**src/rtl/spi_pkg.sv**
```systemverilog
// Shared definitions for the SPI request arbiter: FSM encoding and default timeout.
package spi_pkg;

    // Arbiter FSM, 3-bit encoding.
    typedef enum logic [2:0] {
        ST_IDLE      = 3'd0,
        ST_START     = 3'd1,
        ST_WAIT_BUSY = 3'd2,
        ST_WAIT_IDLE = 3'd3,
        ST_DONE      = 3'd4,
        ST_GAP       = 3'd5
    } state_t;

    // Cycles allowed for the SPI master to raise busy after a start strobe.
    localparam int TIMEOUT_DEFAULT = 8;

    // Width of a counter that must be able to hold the value max_val.
    function automatic int cnt_width(input int max_val);
        return (max_val < 2) ? 1 : $clog2(max_val + 1);
    endfunction

endpackage

```
**src/rtl/spi_req_arbiter_if.sv**
```systemverilog
// Requester and SPI-master side signals of the arbiter.
// Handshake: a requester raises i_req[k] and holds it (with its i_tx_data slice)
// until o_done[k] pulses; o_rx_data/o_err are valid in that o_done cycle.
// Towards the SPI master, o_spi_tx_rx is a one-cycle start strobe and
// i_spi_rx_data is valid once i_spi_busy falls.
interface spi_req_arbiter_if #(
    parameter int N_REQ = 4,
    parameter int DW    = 8
);
    logic [N_REQ-1:0]    i_req;
    logic [N_REQ*DW-1:0] i_tx_data;
    logic [N_REQ-1:0]    o_grant;
    logic [N_REQ-1:0]    o_done;
    logic                o_err;
    logic [DW-1:0]       o_rx_data;
    logic                o_spi_tx_rx;
    logic [DW-1:0]       o_spi_tx_data;
    logic                i_spi_busy;
    logic [DW-1:0]       i_spi_rx_data;
    spi_pkg::state_t     o_dbg_state;

    // Arbiter view.
    modport master (
        input  i_req, i_tx_data, i_spi_busy, i_spi_rx_data,
        output o_grant, o_done, o_err, o_rx_data, o_spi_tx_rx, o_spi_tx_data,
        output o_dbg_state
    );

    // Environment view (requesters plus SPI master).
    modport slave (
        output i_req, i_tx_data, i_spi_busy, i_spi_rx_data,
        input  o_grant, o_done, o_err, o_rx_data, o_spi_tx_rx, o_spi_tx_data,
        input  o_dbg_state
    );
endinterface

```
**src/rtl/spi_req_arbiter_rr_select.sv**
```systemverilog
// Combinational round-robin picker: first set request at or after ptr, wrapping.
module rr_select #(
    parameter int N  = 4,
    parameter int IW = (N < 2) ? 1 : $clog2(N)
) (
    input  logic [N-1:0]  req,
    input  logic [IW-1:0] ptr,
    output logic [N-1:0]  grant,
    output logic [IW-1:0] index
);

    int   cand;
    logic found;

    // Scan N positions starting at ptr; the first requester hit wins.
    always_comb begin
        grant = '0;
        index = '0;
        found = 1'b0;
        cand  = 0;
        for (int i = 0; i < N; i++) begin
            cand = int'(ptr) + i;
            if (cand >= N) begin
                cand = cand - N;
            end
            if (!found && req[cand]) begin
                found       = 1'b1;
                grant[cand] = 1'b1;
                index       = IW'(cand);
            end
        end
    end

endmodule

```
**src/rtl/spi_req_arbiter.sv**
```systemverilog
// Shares one SPI master between N_REQ requesters with round-robin fairness,
// a busy-rise timeout, and fully registered outputs.
module spi_req_arbiter
    import spi_pkg::*;
#(
    parameter int N_REQ   = 4,
    parameter int DW      = 8,
    parameter int TIMEOUT = TIMEOUT_DEFAULT
) (
    input  logic              i_clk,
    input  logic              i_reset_n,
    spi_req_arbiter_if.master bus
);

    localparam int IW = (N_REQ < 2) ? 1 : $clog2(N_REQ);
    localparam int CW = cnt_width(TIMEOUT);

    state_t             state_q, state_d;
    logic [IW-1:0]      rr_ptr_q, rr_ptr_d;
    logic [IW-1:0]      owner_q, owner_d;
    logic [CW-1:0]      cnt_q, cnt_d;
    logic [CW-1:0]      cnt_inc;
    logic [N_REQ-1:0]   grant_q, grant_d;
    logic [N_REQ-1:0]   done_q, done_d;
    logic               err_q, err_d;
    logic [DW-1:0]      rx_data_q, rx_data_d;
    logic [DW-1:0]      tx_data_q, tx_data_d;
    logic               tx_rx_q, tx_rx_d;

    logic [N_REQ-1:0]   sel_grant;
    logic [IW-1:0]      sel_idx;

    rr_select #(
        .N  (N_REQ),
        .IW (IW)
    ) u_rr_select (
        .req   (bus.i_req),
        .ptr   (rr_ptr_q),
        .grant (sel_grant),
        .index (sel_idx)
    );

    assign cnt_inc = cnt_q + CW'(1);

    // Next-state and next-output logic; every output is computed one cycle
    // ahead so the flops below drive the ports directly.
    always_comb begin
        state_d   = state_q;
        rr_ptr_d  = rr_ptr_q;
        owner_d   = owner_q;
        cnt_d     = cnt_q;
        grant_d   = grant_q;
        done_d    = '0;
        err_d     = 1'b0;
        rx_data_d = rx_data_q;
        tx_data_d = tx_data_q;
        tx_rx_d   = 1'b0;
        case (state_q)
            ST_IDLE: begin
                // A foreign transfer on the bus blocks any new grant.
                if ((|bus.i_req) && !bus.i_spi_busy) begin
                    state_d   = ST_START;
                    grant_d   = sel_grant;
                    owner_d   = sel_idx;
                    tx_data_d = bus.i_tx_data[int'(sel_idx)*DW +: DW];
                    tx_rx_d   = 1'b1;
                end
            end
            ST_START: begin
                state_d = ST_WAIT_BUSY;
                cnt_d   = '0;
            end
            ST_WAIT_BUSY: begin
                cnt_d = cnt_inc;
                if (bus.i_spi_busy) begin
                    state_d = ST_WAIT_IDLE;
                    cnt_d   = '0;
                end else if (cnt_inc == CW'(TIMEOUT)) begin
                    // Master never started: complete with an error and no data.
                    state_d   = ST_DONE;
                    cnt_d     = '0;
                    done_d    = grant_q;
                    err_d     = 1'b1;
                    rx_data_d = '0;
                end
            end
            ST_WAIT_IDLE: begin
                if (!bus.i_spi_busy) begin
                    state_d   = ST_DONE;
                    done_d    = grant_q;
                    rx_data_d = bus.i_spi_rx_data;
                end
            end
            ST_DONE: begin
                state_d  = ST_GAP;
                grant_d  = '0;
                rr_ptr_d = (owner_q == IW'(N_REQ - 1)) ? '0 : owner_q + IW'(1);
            end
            ST_GAP: begin
                state_d = ST_IDLE;
            end
            default: begin
                state_d = ST_IDLE;
                grant_d = '0;
            end
        endcase
    end

    // State and output registers; reset aborts any transfer silently.
    always_ff @(posedge i_clk or negedge i_reset_n) begin
        if (!i_reset_n) begin
            state_q   <= ST_IDLE;
            rr_ptr_q  <= '0;
            owner_q   <= '0;
            cnt_q     <= '0;
            grant_q   <= '0;
            done_q    <= '0;
            err_q     <= 1'b0;
            rx_data_q <= '0;
            tx_data_q <= '0;
            tx_rx_q   <= 1'b0;
        end else begin
            state_q   <= state_d;
            rr_ptr_q  <= rr_ptr_d;
            owner_q   <= owner_d;
            cnt_q     <= cnt_d;
            grant_q   <= grant_d;
            done_q    <= done_d;
            err_q     <= err_d;
            rx_data_q <= rx_data_d;
            tx_data_q <= tx_data_d;
            tx_rx_q   <= tx_rx_d;
        end
    end

    assign bus.o_grant       = grant_q;
    assign bus.o_done        = done_q;
    assign bus.o_err         = err_q;
    assign bus.o_rx_data     = rx_data_q;
    assign bus.o_spi_tx_rx   = tx_rx_q;
    assign bus.o_spi_tx_data = tx_data_q;
    assign bus.o_dbg_state   = state_q;

endmodule

```
**src/flat_wrapper.sv**
```systemverilog
// flat-port wrapper written by rule: the top's interface ports become plain ports
module spi_req_arbiter_flat import spi_pkg::*;
#(
    parameter int N_REQ   = 4,
    parameter int DW      = 8,
    parameter int TIMEOUT = TIMEOUT_DEFAULT
)
  (i_clk, i_reset_n, bus_i_req, bus_i_tx_data, bus_i_spi_busy, bus_i_spi_rx_data, bus_o_grant, bus_o_done, bus_o_err, bus_o_rx_data, bus_o_spi_tx_rx, bus_o_spi_tx_data, bus_o_dbg_state);
  spi_req_arbiter_if #(.N_REQ(N_REQ), .DW(DW)) bus_i ();
  input  logic i_clk;
  input  logic i_reset_n;
  input wire logic [$bits(bus_i.i_req)-1:0] bus_i_req;
  input wire logic [$bits(bus_i.i_tx_data)-1:0] bus_i_tx_data;
  input wire logic [$bits(bus_i.i_spi_busy)-1:0] bus_i_spi_busy;
  input wire logic [$bits(bus_i.i_spi_rx_data)-1:0] bus_i_spi_rx_data;
  output wire logic [$bits(bus_i.o_grant)-1:0] bus_o_grant;
  output wire logic [$bits(bus_i.o_done)-1:0] bus_o_done;
  output wire logic [$bits(bus_i.o_err)-1:0] bus_o_err;
  output wire logic [$bits(bus_i.o_rx_data)-1:0] bus_o_rx_data;
  output wire logic [$bits(bus_i.o_spi_tx_rx)-1:0] bus_o_spi_tx_rx;
  output wire logic [$bits(bus_i.o_spi_tx_data)-1:0] bus_o_spi_tx_data;
  output wire logic [$bits(bus_i.o_dbg_state)-1:0] bus_o_dbg_state;
  assign bus_i.i_req = bus_i_req;
  assign bus_i.i_tx_data = bus_i_tx_data;
  assign bus_i.i_spi_busy = bus_i_spi_busy;
  assign bus_i.i_spi_rx_data = bus_i_spi_rx_data;
  assign bus_o_grant = bus_i.o_grant;
  assign bus_o_done = bus_i.o_done;
  assign bus_o_err = bus_i.o_err;
  assign bus_o_rx_data = bus_i.o_rx_data;
  assign bus_o_spi_tx_rx = bus_i.o_spi_tx_rx;
  assign bus_o_spi_tx_data = bus_i.o_spi_tx_data;
  assign bus_o_dbg_state = bus_i.o_dbg_state;
  spi_req_arbiter #(.N_REQ(N_REQ), .DW(DW), .TIMEOUT(TIMEOUT)) u_core (.i_clk(i_clk), .i_reset_n(i_reset_n), .bus(bus_i));
endmodule
```
**config.mk**
```make
export PLATFORM = asap7
export DESIGN_NAME = spi_req_arbiter_flat
export DESIGN_NICKNAME = d
export VERILOG_FILES = /design/src/rtl/spi_pkg.sv /design/src/rtl/spi_req_arbiter_if.sv /design/src/rtl/spi_req_arbiter_rr_select.sv /design/src/rtl/spi_req_arbiter.sv /design/src/flat_wrapper.sv
export SDC_FILE = /design/constraint.sdc
export NUM_CORES = 1
export LEC_CHECK = 0
export ABC_AREA = 1
export BUFFER_PORTS_ARGS = -buffer_cell BUFx4_ASAP7_75t_R
export CORE_UTILIZATION = 50
export CORNER = TC
export DETAILED_ROUTE_END_ITERATION = 10
export PLACE_DENSITY = 0.75
export SYNTH_ARGS = -nofsm -noshare
export SYNTH_HDL_FRONTEND = slang
export SYNTH_SLANG_ARGS = --single-unit
```
**constraint.sdc**
```tcl
# times in ps, capacitances in fF
create_clock -name i_clk -period 700 [get_ports i_clk]
set_input_delay 0 -clock i_clk [delete_from_list [all_inputs] [get_ports i_clk]]
set_output_delay 0 -clock i_clk [all_outputs]
set_load 5 [all_outputs]
```
Yosys cells after proc, flatten, opt, wreduce, memory -nomap -nowiden

Index checks and enable logic that the tools add are counted.

Bits of input ports: 47
Flip-flop bits (word level): 37
Output and inout port bits: 29

Equal/unequal tests: 12
Mux-type cells: 59
Shift-type cells: 1
Magnitude comparators: 12
Reduce and logical (&&, ||, !) cells: 21
Add/subtract/negate cells: 9
Bitwise operators: 4

Operators by type and width:

| operator                                                               | number |
|---|---|
| 32-bit by 1-bit >= comparator with 1-bit output, second input constant | 4 |
| 32-bit by 4-bit < comparator with 1-bit output, second input constant  | 4 |
| 32-bit two-way mux                                                     | 4 |
| 4-bit two-way mux                                                      | 10 |
| 32-bit by 6-bit variable part select with 8-bit output                 | 1 |
| 8-bit two-way mux                                                      | 3 |
| 4-bit case mux with 2 select lines                                     | 3 |
| 1-bit two-way mux                                                      | 20 |
| 8-bit case mux with 2 select lines                                     | 1 |
| 3-bit case mux with 5 select lines                                     | 1 |
| 3-bit two-way mux                                                      | 4 |
| 4-bit OR                                                               | 3 |
| 3-bit by 3-bit subtractor with 4-bit output, second input constant     | 3 |
| 2-bit two-way mux                                                      | 5 |
| 3-bit >= comparator, second input constant                             | 3 |
| 1-bit binary-select mux with 2-bit select                              | 4 |
| 1-bit demux with 2-bit select                                          | 4 |
| 1-bit logical AND                                                      | 8 |
| 4-bit OR reduction                                                     | 2 |
| 2-bit by 2-bit adder with 3-bit output, second input constant          | 2 |
| 3-bit by 2-bit equality test with 1-bit output, second input constant  | 2 |
| 3-bit equality test, second input constant                             | 2 |
| 4-bit by 1-bit adder with 4-bit output, second input constant          | 1 |
| 4-bit equality test, second input constant                             | 1 |
| other kinds (16)                                                       | 23 |

Logic depth before layout (Yosys ltp)

Gate-level depths: netlist of run 1.

Depth after elaboration: 17
Depth in mapped cells: 14
Gate-level depth less buffers: 12

Modules after synthesis

A second synthesis of run 1 with hierarchy kept.

Cell total of the unflattened synthesis: 328
Area total of the unflattened synthesis: 41.757 µm²

Modules (own cells, without submodules):

| module          | times used | cells an instance | area each (µm²) |
|---|---|---|---|
| spi_req_arbiter | 1          | 258               | 33.738 |
| rr_select       | 1          | 70                | 8.019 |

Worst setup path before layout of run 1

OpenSTA, ideal clock, no wires.

Path kind: flip-flop to flip-flop
Start: register u_core.rr_ptr_q[0]
End: register u_core.tx_data_q[0] (netlist: u_core.bus.o_spi_tx_data[0])
Stages on the path, launching flop included: 14
Arrival time: 326.2 ps
Required time: 675.2 ps
Path slack: 349.0 ps
Period minus slack after synthesis: 351.0 ps
Cell sequence: DFFASRHQNx1 > BUFx12f > INVx8 > BUFx12f > NAND2x2 > NAND2x2 > NOR2x1 > NOR2x1 > OAI21x1 > NAND2x2 > BUFx12f > AND3x1 > OAI21x1 > AOI21x1

Cells in the longest elaborated chain, start to end: 16
Elaborated cells between the ends (all ways): 41

RTL lines:

| item                                                                                 | RTL line                        | text |
|---|---|---|
| start, declared                                                                      | spi_req_arbiter.sv:19           | `logic [IW-1:0] rr_ptr_q, rr_ptr_d;` |
| start signal, assigned                                                               | spi_req_arbiter.sv:124          | `rr_ptr_q <= rr_ptr_d;` |
| branches (longest 14 deep; another with 3-bit by 3-bit subtractor with 4-bit output) | -                               |  |
| 2-bit two-way mux *                                                                  | spi_req_arbiter_rr_select.sv:26 | `if (!found && req[cand]) begin` |
| 32-bit by 6-bit variable part select with 8-bit output *                             | spi_req_arbiter.sv:65           | `tx_data_d = bus.i_tx_data[int'(sel_idx)*DW +: DW];` |
| end signal, assigned                                                                 | spi_req_arbiter.sv:131          | `tx_data_q <= tx_data_d;` |
| end, declared                                                                        | spi_req_arbiter.sv:27           | `logic [DW-1:0] tx_data_q, tx_data_d;` |

Mark *: on every way between the ends. The select of a mux whose other input is x is not followed.
A chain may end at the register's enable or synchronous reset.

Worst setup path in the final report of run 1

Start: register u_core.rr_ptr_q[0]
End: register u_core.tx_data_q[3] (netlist: u_core.bus.o_spi_tx_data[3])

Same word-level chain as after synthesis.

==> impl_metrics.csv, run 1 <==
group,metric,value,unit
status,status,"finished, final reports clean",
synthesis,yosysTopAreaCell,"DFFASRHQNx1",
final_layout,drive_gt1_frac,0.389,
drt,first_pass_iters,3,
timing,finalMaxSlewViolations,0,
floorplan,die_w,11.0,um
pwr,power_frac_seq,0.213,
setup_path,startpoint_type,"flop",
final_layout,diodes,0,
clock_network,post_cts_resized,0,
timing,tightest_slew,221,ps
drt,wl,807,um
timing,setup_viol,0,
synthesis,synth.top_cell.area_share,0.348,
grt,grt_pass1_wl,1.38,mm
setup_path,cp.arrival,575,ps
final_layout,final_area,53.8,sq um
min_path,min_path_type,"input port to flop",
pwr,p_comb_frac,0.720,
timing,finClkSkew,6.04,ps
place,dp_hpwl,619,um
floorplan,die-area,121,sq um
clock_network,cts_max_path_buffers,2,
pwr,switching_share,0.504,
final_layout,final_util,0.699,
setup_path,crit_slowest_cell,"DFFASRHQNx1",
setup_path,reg2reg_from,"u_core.rr_ptr_q[0]",
pwr,power_leakage,40.6,nW
floorplan,ios,76,
pwr,switchingPower,0.264,mW
floorplan,die_h,11.0,um
final_layout,nFillCells,431,
synthesis,yosys_warnings,1,
grt,grt_max_degree,38,
place,pre_cts_ws,209,ps
setup_path,slowest_delay,158,ps
timing,timing.final.crit_period,536,ps
synthesis,ys_seq_area_frac,0.348,
pwr,power.share.clock,0.067,
clock_network,cts_inserted_buffers,5,
timing,tns,0,ps
synthesis,ys_types,28,
synthesis,synth_seq_cells,37,
timing,setup_ws,164,ps
synthesis,mappedNetlistArea,40.3,sq um
place,gp_congestion,0.575,
synthesis,ys_top_cells_by_area,"DFFASRHQNx1, NOR2x1, AOI21x1",
floorplan,rows,32,
drt,drt_iter0_drc,74,
setup_path,worst-path-buf-inv,4,
setup_path,crit_fanout,19,
grt,overflow,0,
synthesis,synth-async-reset-ratio,1.00,
setup_path,critical_path.cell_chain,"INVx8 > NOR2x2 > NOR2x2 > AO21x2 > OAI21x1 > NAND2x2 > NAND2x2 > INVx3 > NAND2x1 > AOI21x1 > BUFx2 > AOI21x1 > BUFx2",
synthesis,syn_inst,315,
clock_network,clk_pin_slew,38,ps
floorplan,core,77.0,sq um
clock_network,cts-root-buf,"BUFx2",
grt,track_usage,0.0852,
pwr,p_int,0.260,mW
job,maxCapViolCount,0,
place,postPlaceCellArea,50.0,sq um
grt,grt_pass1_vias,3115,
timing,maxSlewHeadroom,0.310,
setup_path,critPathRequiredTime,740,ps
clock_network,cts.sinks,37,
setup_path,end_kind,"flop",
drt,num_vias,3079,
final_layout,finalNetCount,514,
final_layout,syn_to_final_growth,33.4,%
clock_network,htree_levels,2,
setup_path,crit_type,"flop to flop",
place,io_buffers,75,
drt,wl_per_cell,1.52,um
synthesis,yosys_most_used_dff,"DFFASRHQNx1",
pwr,irDropWorstVdd,2250,uV
timing,rsz0062_at_grt,"no",
drt,vias_per_cell,5.79,
pwr,power_density,9730,mW/mm^2
setup_path,critPathLaunch,"u_core.rr_ptr_q[0]",
synthesis,avgSynthCellArea,0.128,sq um
clock_network,clk_latency,55,ps
timing,hold_viol,0,
clock_network,cts_tree,"built",
min_path,hp-start,"bus_i_tx_data[0]",
timing,period_share,0.765,
drt,antenna_left,0,
drt,drcViolationCount,0,
floorplan,start_util,0.524,
timing,fmax,1870,MHz
setup_path,crit_family,"flip-flops",
[timing repair]
item,CTS,global route
setup buffers,0,0
hold buffers,43,0
endpoints found under the hold margin,55,0
[routing by layer]
layer / global-route usage / wire length (um)
M3: 0.172 / 399
M5: 0.0312 / 37
M6: 0 / 0
M7: 0 / 0
M4: 0.0317 / 78
M2: 0.182 / 291
[placed cells by master, fill, tap and decap left out, types with 2 or more instances in the layout]
cell / instances
BUFx4: 75
INVx1: 52
BUFx2: 48
NOR2x1: 39
DFFASRHQNx1: 37
TIEHIx1: 37
AO21x1: 26
AOI21x1: 23
AND3x1: 21
AND2x2: 17
NAND2x2: 14
NAND2x1: 13
OR3x1: 11
OAI21x1: 11
OR2x2: 7
AOI211x1: 7
NAND3x1: 6
OA21x2: 5
NOR2x2: 5
XNOR2x2: 2
NOR3x1: 2
INVx2: 2
INVx3: 2
[path summary, 6_finish.rpt]
path | slack, ps | end | cells after the start
worst max-delay path | 164 | u_core.bus.o_spi_tx_data[3] | 13
worst min-delay path | 2 | u_core.bus.o_spi_tx_data[0] | 6
worst max register to register | 164 | u_core.bus.o_spi_tx_data[3] | 13
worst min register to register | 65 | u_core.cnt_q[1] | 1
max in group asynchronous | 654 | u_core.bus.o_done[1] | 3
min in group asynchronous | 2 | u_core.bus.o_spi_tx_data[0] | 3
[cells in the mapped netlist (2+ instances only)]
| cell type | n |
|---|---|
| DFFASRHQNx1 | 37 |
| AND3x1 | 21 |
| XNOR2x2 | 2 |
| BUFx2 | 3 |
| OR3x1 | 11 |
| OR2x2 | 7 |
| INVx1 | 52 |
| NOR3x1 | 2 |
| NAND2x2 | 14 |
| AOI211x1 | 7 |
| AOI21x1 | 23 |
| BUFx6f | 3 |
| NOR2x2 | 5 |
| NOR2x1 | 39 |
| AO21x1 | 26 |
| OA21x2 | 5 |
| BUFx12f | 3 |
| NAND2x1 | 13 |
| NAND3x1 | 6 |
| OAI21x1 | 11 |
| INVx2 | 2 |
| AND2x2 | 17 |
[power groups by stage]
stage	logic (mW)	registers (mW)	clock network [mW]
2_1_floorplan	0.314	0.104	0
3_3_place_gp	0.349	0.113	0
3_5_place_dp	0.352	0.113	0
4_1_cts	0.377	0.111	0.0353
5_1_grt	0.396	0.113	0.0373
6_report	0.377	0.111	0.0351
[per-stage QoR]
step | std cells | power [mW] | hold slack (ps)
floorplan | 351 | 0.419 | -21.2
global placement | 481 | 0.462 | 20.7
detailed placement | 481 | 0.465 | 20.8
CTS | 532 | 0.524 | 2.37
global route | 532 | 0.546 | 1.60
finish | 532 | 0.524 | 2.37
[worst min-delay path, stage by stage]
cell and delay (ps):
BUFx4 22, INVx1 9, NAND2x1 10, AOI21x1 12, AOI21x1 9, BUFx2 18
[cells by family (layout without fill, tap and decap cells)]
family | after synthesis | after routing | synth area share
DFF | 37 | 37 | 0.348
other | 1 | 37 | 0.00108
and+or+nand+nor | 135 | 135 | 0.335
xor gates and xnor gates | 3 | 3 | 0.0119
buffers and inverters | 65 | 182 | 0.101
AOI/OAI and AO/OA | 74 | 74 | 0.204
[registers in the layout (all words and copies together), names as in the netlist]
name / cells
u_core.bus.o_err: 1
u_core.bus.o_rx_data: 8
u_core.bus.o_dbg_state: 3
u_core.bus.o_spi_tx_rx: 1
u_core.bus.o_done: 4
u_core.bus.o_grant: 4
u_core.owner_q: 2
u_core.cnt_q: 4
u_core.rr_ptr_q: 2
u_core.bus.o_spi_tx_data: 8
[area by class of cell]
type / instances / area (sq um) / area share
tie cells: 37 / 1.62 / 0.0301
well taps: 64 / 1.87 / 0.0347
inverters: 56 / 2.61 / 0.0485
repair buffers: 118 / 10.8 / 0.200
clock inverters: 2 / 0.160 / 0.00298
flip-flops and latches: 37 / 14.0 / 0.261
multi-input cells: 212 / 22.2 / 0.413
clock buffers: 6 / 0.539 / 0.0100
Note: power is estimated with default switching activity, not from simulation.
==> run 2: changes to the inputs <==
- PLACE_DENSITY: 0.75 -> 0.78
- clock period: 700 -> 460 ps (I/O delays scaled with it)
==> run 2 against run 1 <==
Sequential cell count stayed put. Final cell count grew 1.5%. Non-clock buffer count rose by 8. Largest power group unchanged. Routed wire length is 0.62% higher. Critical path depth grew 3. Power is 57% higher. Highest routed layer unchanged. Register-to-register slack got worse by 130 ps. Sequential share of layout area fell by 0.34 points. Hold slack improved by 0.57 ps.
==> impl_metrics.csv, run 2 (synthesized netlist as in run 1, its figures left out) <==
group,metric,value,unit
grt,grt_max_degree,38,
drt,wl_m4,94,um
drt,drcViolationCount,0,
clock_network,clk_latency,51,ps
pwr,switching_share,0.490,
drt,first_pass_iters,2,
timing,fmax,2330,MHz
status,status,"finished, final reports clean",
clock_network,cts_max_path_buffers,2,
place,io_buffers,75,
pwr,power_frac_seq,0.193,
clock_network,cts_inserted_buffers,5,
drt,drt-m2-wl,293,um
timing,timing.final.crit_period,429,ps
clock_network,htree_levels,2,
final_layout,diodes,0,
pwr,p_comb_frac,0.751,
timing,maxSlewHeadroom,0.460,
floorplan,start_util,0.524,
drt,antenna_left,0,
clock_network,post_cts_resized,0,
floorplan,core,77.0,sq um
setup_path,cp.arrival,468,ps
setup_path,crit_type,"flop to flop",
setup_path,startpoint_type,"flop",
final_layout,drive_gt1_frac,0.399,
timing,worst_hold_slack,2.94,ps
grt,grt_pass1_wl,1.35,mm
timing,period_share,0.932,
job,maxCapViolCount,0,
setup_path,reg2reg_from,"u_core.rr_ptr_q[0]",
setup_path,crit_fanout,16,
pwr,switchingPower,0.402,mW
drt,wl_per_cell,1.50,um
place,gp_congestion,0.565,
final_layout,mostFrequentLayoutCell,"BUFx4",
grt,track_usage,0.0839,
floorplan,rows,32,
min_path,hp-start,"bus_i_spi_rx_data[7]",
clock_network,cts.sinks,37,
final_layout,syn_to_final_growth,35.2,%
setup_path,ff2ff_path_depth,16,
floorplan,die-area,121,sq um
timing,finClkSkew,4.20,ps
floorplan,ios,76,
place,dp_hpwl,624,um
drt,vias_per_cell,5.84,
pwr,power_leakage,41.5,nW
setup_path,critPathLaunch,"u_core.rr_ptr_q[0]",
grt,grt_pass1_vias,3066,
clock_network,clk_pin_slew,31,ps
final_layout,final_util,0.708,
pwr,p_total,0.822,mW
setup_path,r2r-end,"u_core.bus.o_spi_tx_data[6]",
timing,hold_viol,0,
drt,wl,812,um
floorplan,die_w,11.0,um
min_path,min_path_type,"input port to flop",
setup_path,critPathRequiredTime,499,ps
timing,tns,0,ps
drt,num_vias,3154,
timing,setup_viol,0,
timing,tightest_slew,173,ps
pwr,power_density,15100,mW/mm^2
pwr,irDropWorstVdd,4060,uV
clock_network,cts-root-buf,"BUFx2",
drt,wl_m3,390,um
setup_path,rrSetupSlack,31,ps
place,postPlaceCellArea,50.2,sq um
drt,drt_iter0_drc,91,
timing,finalMaxSlewViolations,0,
final_layout,finalNetCount,522,
grt,overflow,0,
final_layout,final_area,54.5,sq um
pwr,p_int,0.419,mW
pwr,power.share.clock,0.056,
final_layout,nFillCells,406,
floorplan,die_h,11.0,um
final_layout,final_cell_mix,"BUFx4, INVx1, BUFx2",
min_path,whs_path_depth,4,
setup_path,end_kind,"flop",
min_path,hold_end,"u_core.bus.o_rx_data[7]",
clock_network,cts_tree,"built",
timing,rsz0062_at_grt,"no",
[run 2: cell count changes in the layout (fill, tap and decap cells not counted)]
cell    before  now
INVx4        1    0
BUFx3        0    7
BUFx6f       0    2
BUFx8        1    0
INVx3        2    1
BUFx2       48   50
[run 2: metrics by stage]
step                cells  setup WS (ps)
finish                540           31.1
global route          540           14.0
CTS                   531           22.9
detailed placement    483           41.7
global placement      483           50.5
floorplan             351            109
[run 2: critical path: stages (launching register included)]
cell and delay (ps):
DFFASRHQNx1 60, BUFx3 45, INVx8 26, NAND2x1 14
NAND2x1 20, NOR2x1 21, OAI21x1 22, OAI21x1 33
NAND2x2 24, BUFx6f 28, BUFx6f 20, AOI21x1 10
NOR2x1 16, BUFx2 22, AOI21x1 14, NAND2x2 13
BUFx2 19
[run 2: timing repair]
item / CTS / global route
endpoints found under the setup margin: 0 / 3
setup buffers: 0 / 7
hold buffers: 40 / 2
endpoints found under the hold margin: 54 / 2
[run 2: layout make-up]
class / instances / area (sq um) / share of cell area
Multi-Input combinational cell: 212 / 22.2 / 0.407
Sequential cell: 37 / 14.0 / 0.257
Timing Repair Buffer: 126 / 11.6 / 0.213
Inverter: 56 / 2.61 / 0.0479
Tap cell: 64 / 1.87 / 0.0342
Tie cell: 37 / 1.62 / 0.0297
Clock buffer: 8 / 0.583 / 0.0107
[run 2: worst max path at each step]
stage               depth (start not counted)                     endpoint
finish                                     16  u_core.bus.o_spi_tx_data[6]
global placement                           12  u_core.bus.o_spi_tx_data[0]
detailed placement                         11  u_core.bus.o_spi_tx_data[2]
CTS                                        13  u_core.bus.o_spi_tx_data[3]
global route                               16  u_core.bus.o_spi_tx_data[6]
floorplan                                  13  u_core.bus.o_spi_tx_data[0]
[run 2: power groups by stage]
stage | clock network [mW] | registers [mW] | logic (mW)
final | 0.0462 | 0.158 | 0.617
after global routing | 0.0499 | 0.160 | 0.646
after CTS | 0.0476 | 0.158 | 0.585
after floorplan | 0 | 0.159 | 0.478
after detailed placement | 0 | 0.161 | 0.547
after global placement | 0 | 0.161 | 0.542
[run 2: metal layers]
metal  track usage  share of wire
M7               0              0
M6               0              0
M5          0.0285          0.042
M4          0.0373           0.12
M3           0.163           0.48
M2           0.183           0.36
==> run 3: changes to the inputs <==
==> constraint.sdc (replaced) <==
# times in ps, capacitances in fF
create_clock -name i_clk -period 460 [get_ports i_clk]
set_input_delay 69 -clock i_clk [delete_from_list [all_inputs] [get_ports i_clk]]
set_output_delay 69 -clock i_clk [all_outputs]
set_load 5 [all_outputs]
==> run 3 against run 2 <==
Critical path depth fell by 5. Largest cell class unchanged. Sequential cell count did not move. First-iteration DRC count fell by 26%. Power fell by 7.1%.
==> impl_metrics.csv, run 3 (synthesized netlist as in run 1, its figures left out) <==
group,metric,value,unit
place,postPlaceCellArea,50.2,sq um
timing,fmax,2360,MHz
grt,track_usage,0.0765,
clock_network,post_cts_resized,0,
clock_network,cts-root-buf,"BUFx2",
timing,tns,0,ps
drt,first_pass_iters,3,
final_layout,syn_to_final_growth,26.5,%
min_path,min_path_type,"input port to async pin",
setup_path,slowest_delay,59,ps
setup_path,crit_type,"flop to flop",
timing,setup_viol,0,
timing,finalMaxSlewViolations,0,
grt,grt_max_degree,38,
grt,grt_pass1_wl,1.24,mm
timing,tightest_slew,105,ps
final_layout,drive_gt1_frac,0.330,
final_layout,finalNetCount,473,
drt,wl,727,um
clock_network,cts_inserted_buffers,5,
pwr,power_leakage,38.1,nW
final_layout,stdcell_count,491,
clock_network,htree_levels,2,
place,dp_hpwl,602,um
setup_path,critical_path.cell_chain,"BUFx3 > INVx8 > NOR2x2 > NOR2x2 > AO21x2 > OAI21x1 > NAND2x2 > NAND2x2 > OR2x2 > NAND3x1 > NAND2x2",
clock_network,ctsHoldBuffers,0,
pwr,p_total,0.763,mW
timing,timing.final.crit_period,424,ps
clock_network,cts.sinks,37,
setup_path,crit_fanout,19,
final_layout,diodes,0,
setup_path,cp.arrival,460,ps
place,gp_congestion,0.558,
timing,hold_viol,0,
setup_path,critPathRequiredTime,496,ps
grt,overflow,0,
timing,worst_hold_slack,25.0,ps
drt,wl_per_cell,1.48,um
timing,rsz0062_at_grt,"no",
clock_network,clk_pin_slew,32,ps
floorplan,die_h,11.0,um
place,pre_cts_ws,40.9,ps
setup_path,end_kind,"flop",
clock_network,cts_max_path_buffers,2,
status,status,"finished, final reports clean",
final_layout,final_util,0.663,
floorplan,start_util,0.524,
floorplan,die_w,11.0,um
clock_network,clk_latency,53,ps
drt,antenna_left,0,
final_layout,final_cell_mix,"BUFx4, INVx1, NOR2x1",
setup_path,cpMostUsedCell,"NAND2x2",
job,maxCapViolCount,0,
floorplan,die-area,121,sq um
grt,grt_pass1_vias,2811,
clock_network,cts_tree,"built",
setup_path,worst-path-buf-inv,2,
floorplan,rows,32,
setup_path,crit_slowest_cell,"DFFASRHQNx1",
drt,drcViolationCount,0,
final_layout,final_area,51.0,sq um
final_layout,mostFrequentLayoutCell,"BUFx4",
drt,vias_per_cell,5.87,
setup_path,crit_family,"simple AND/OR/NAND/NOR gates",
timing,period_share,0.922,
timing,maxSlewHeadroom,0.671,
floorplan,ios,76,
timing,setup_ws,36.1,ps
pwr,power_density,15000,mW/mm^2
setup_path,startpoint_type,"flop",
drt,num_vias,2881,
drt,drt_iter0_drc,67,
floorplan,core,77.0,sq um
pwr,irDropWorstVdd,3320,uV
timing,finClkSkew,5.13,ps
place,place_inst,483,
place,io_buffers,75,
clock_network,cts_setup_buffers,0,
==> run 3: cell count changes in the layout (fill, tap and decap cells not counted), sizes merged <==
cell | previous run | this run
BUF | 134 | 85
==> run 3: power by group <==
group / switching (mW) / total [mW] / internal [mW]
sequential: 0.0233 / 0.158 / 0.135
clock: 0.0302 / 0.0614 / 0.0313
combinational: 0.331 / 0.544 / 0.213
total: 0.385 / 0.763 / 0.379
==> run 3: layer usage <==
metal / vias to the layer above / GRT usage / routed length [um]
M4: 29 / 0.0370 / 85
M7: - / 0 / 0
M2: 1519 / 0.166 / 269
M6: 0 / 0 / 0
M1: 1185 / - / -
M3: 148 / 0.148 / 344
M5: 0 / 0.0247 / 27
==> run 3: path summary, 6_finish.rpt <==
| check | start | end | slack, ps | cells after the start |
|---|---|---|---|---|
| min in group i_clk | bus_i_spi_rx_data[2] | u_core.bus.o_rx_data[2] | 51 | 3 |
| setup reg to reg | u_core.rr_ptr_q[0] | u_core.bus.o_spi_tx_data[7] | 36 | 11 |
| hold reg to reg | u_core.cnt_q[1] | u_core.cnt_q[1] | 63 | 1 |
| hold / removal | i_reset_n | u_core.bus.o_rx_data[4] | 25 | 1 |
| setup / recovery | u_core.rr_ptr_q[0] | u_core.bus.o_spi_tx_data[7] | 36 | 11 |
| max in group asynchronous | i_reset_n | u_core.bus.o_spi_tx_data[1] | 405 | 1 |
==> run 3: cell type report <==
class                   count  area [sq um]
clock buffers               8         0.846
fillers                   436          26.0
inverters                  56          2.61
multi-input cells         212          22.2
flip-flops and latches     37          14.0
well taps                  64          1.87
tie cells                  37          1.62
repair buffers             77          7.83
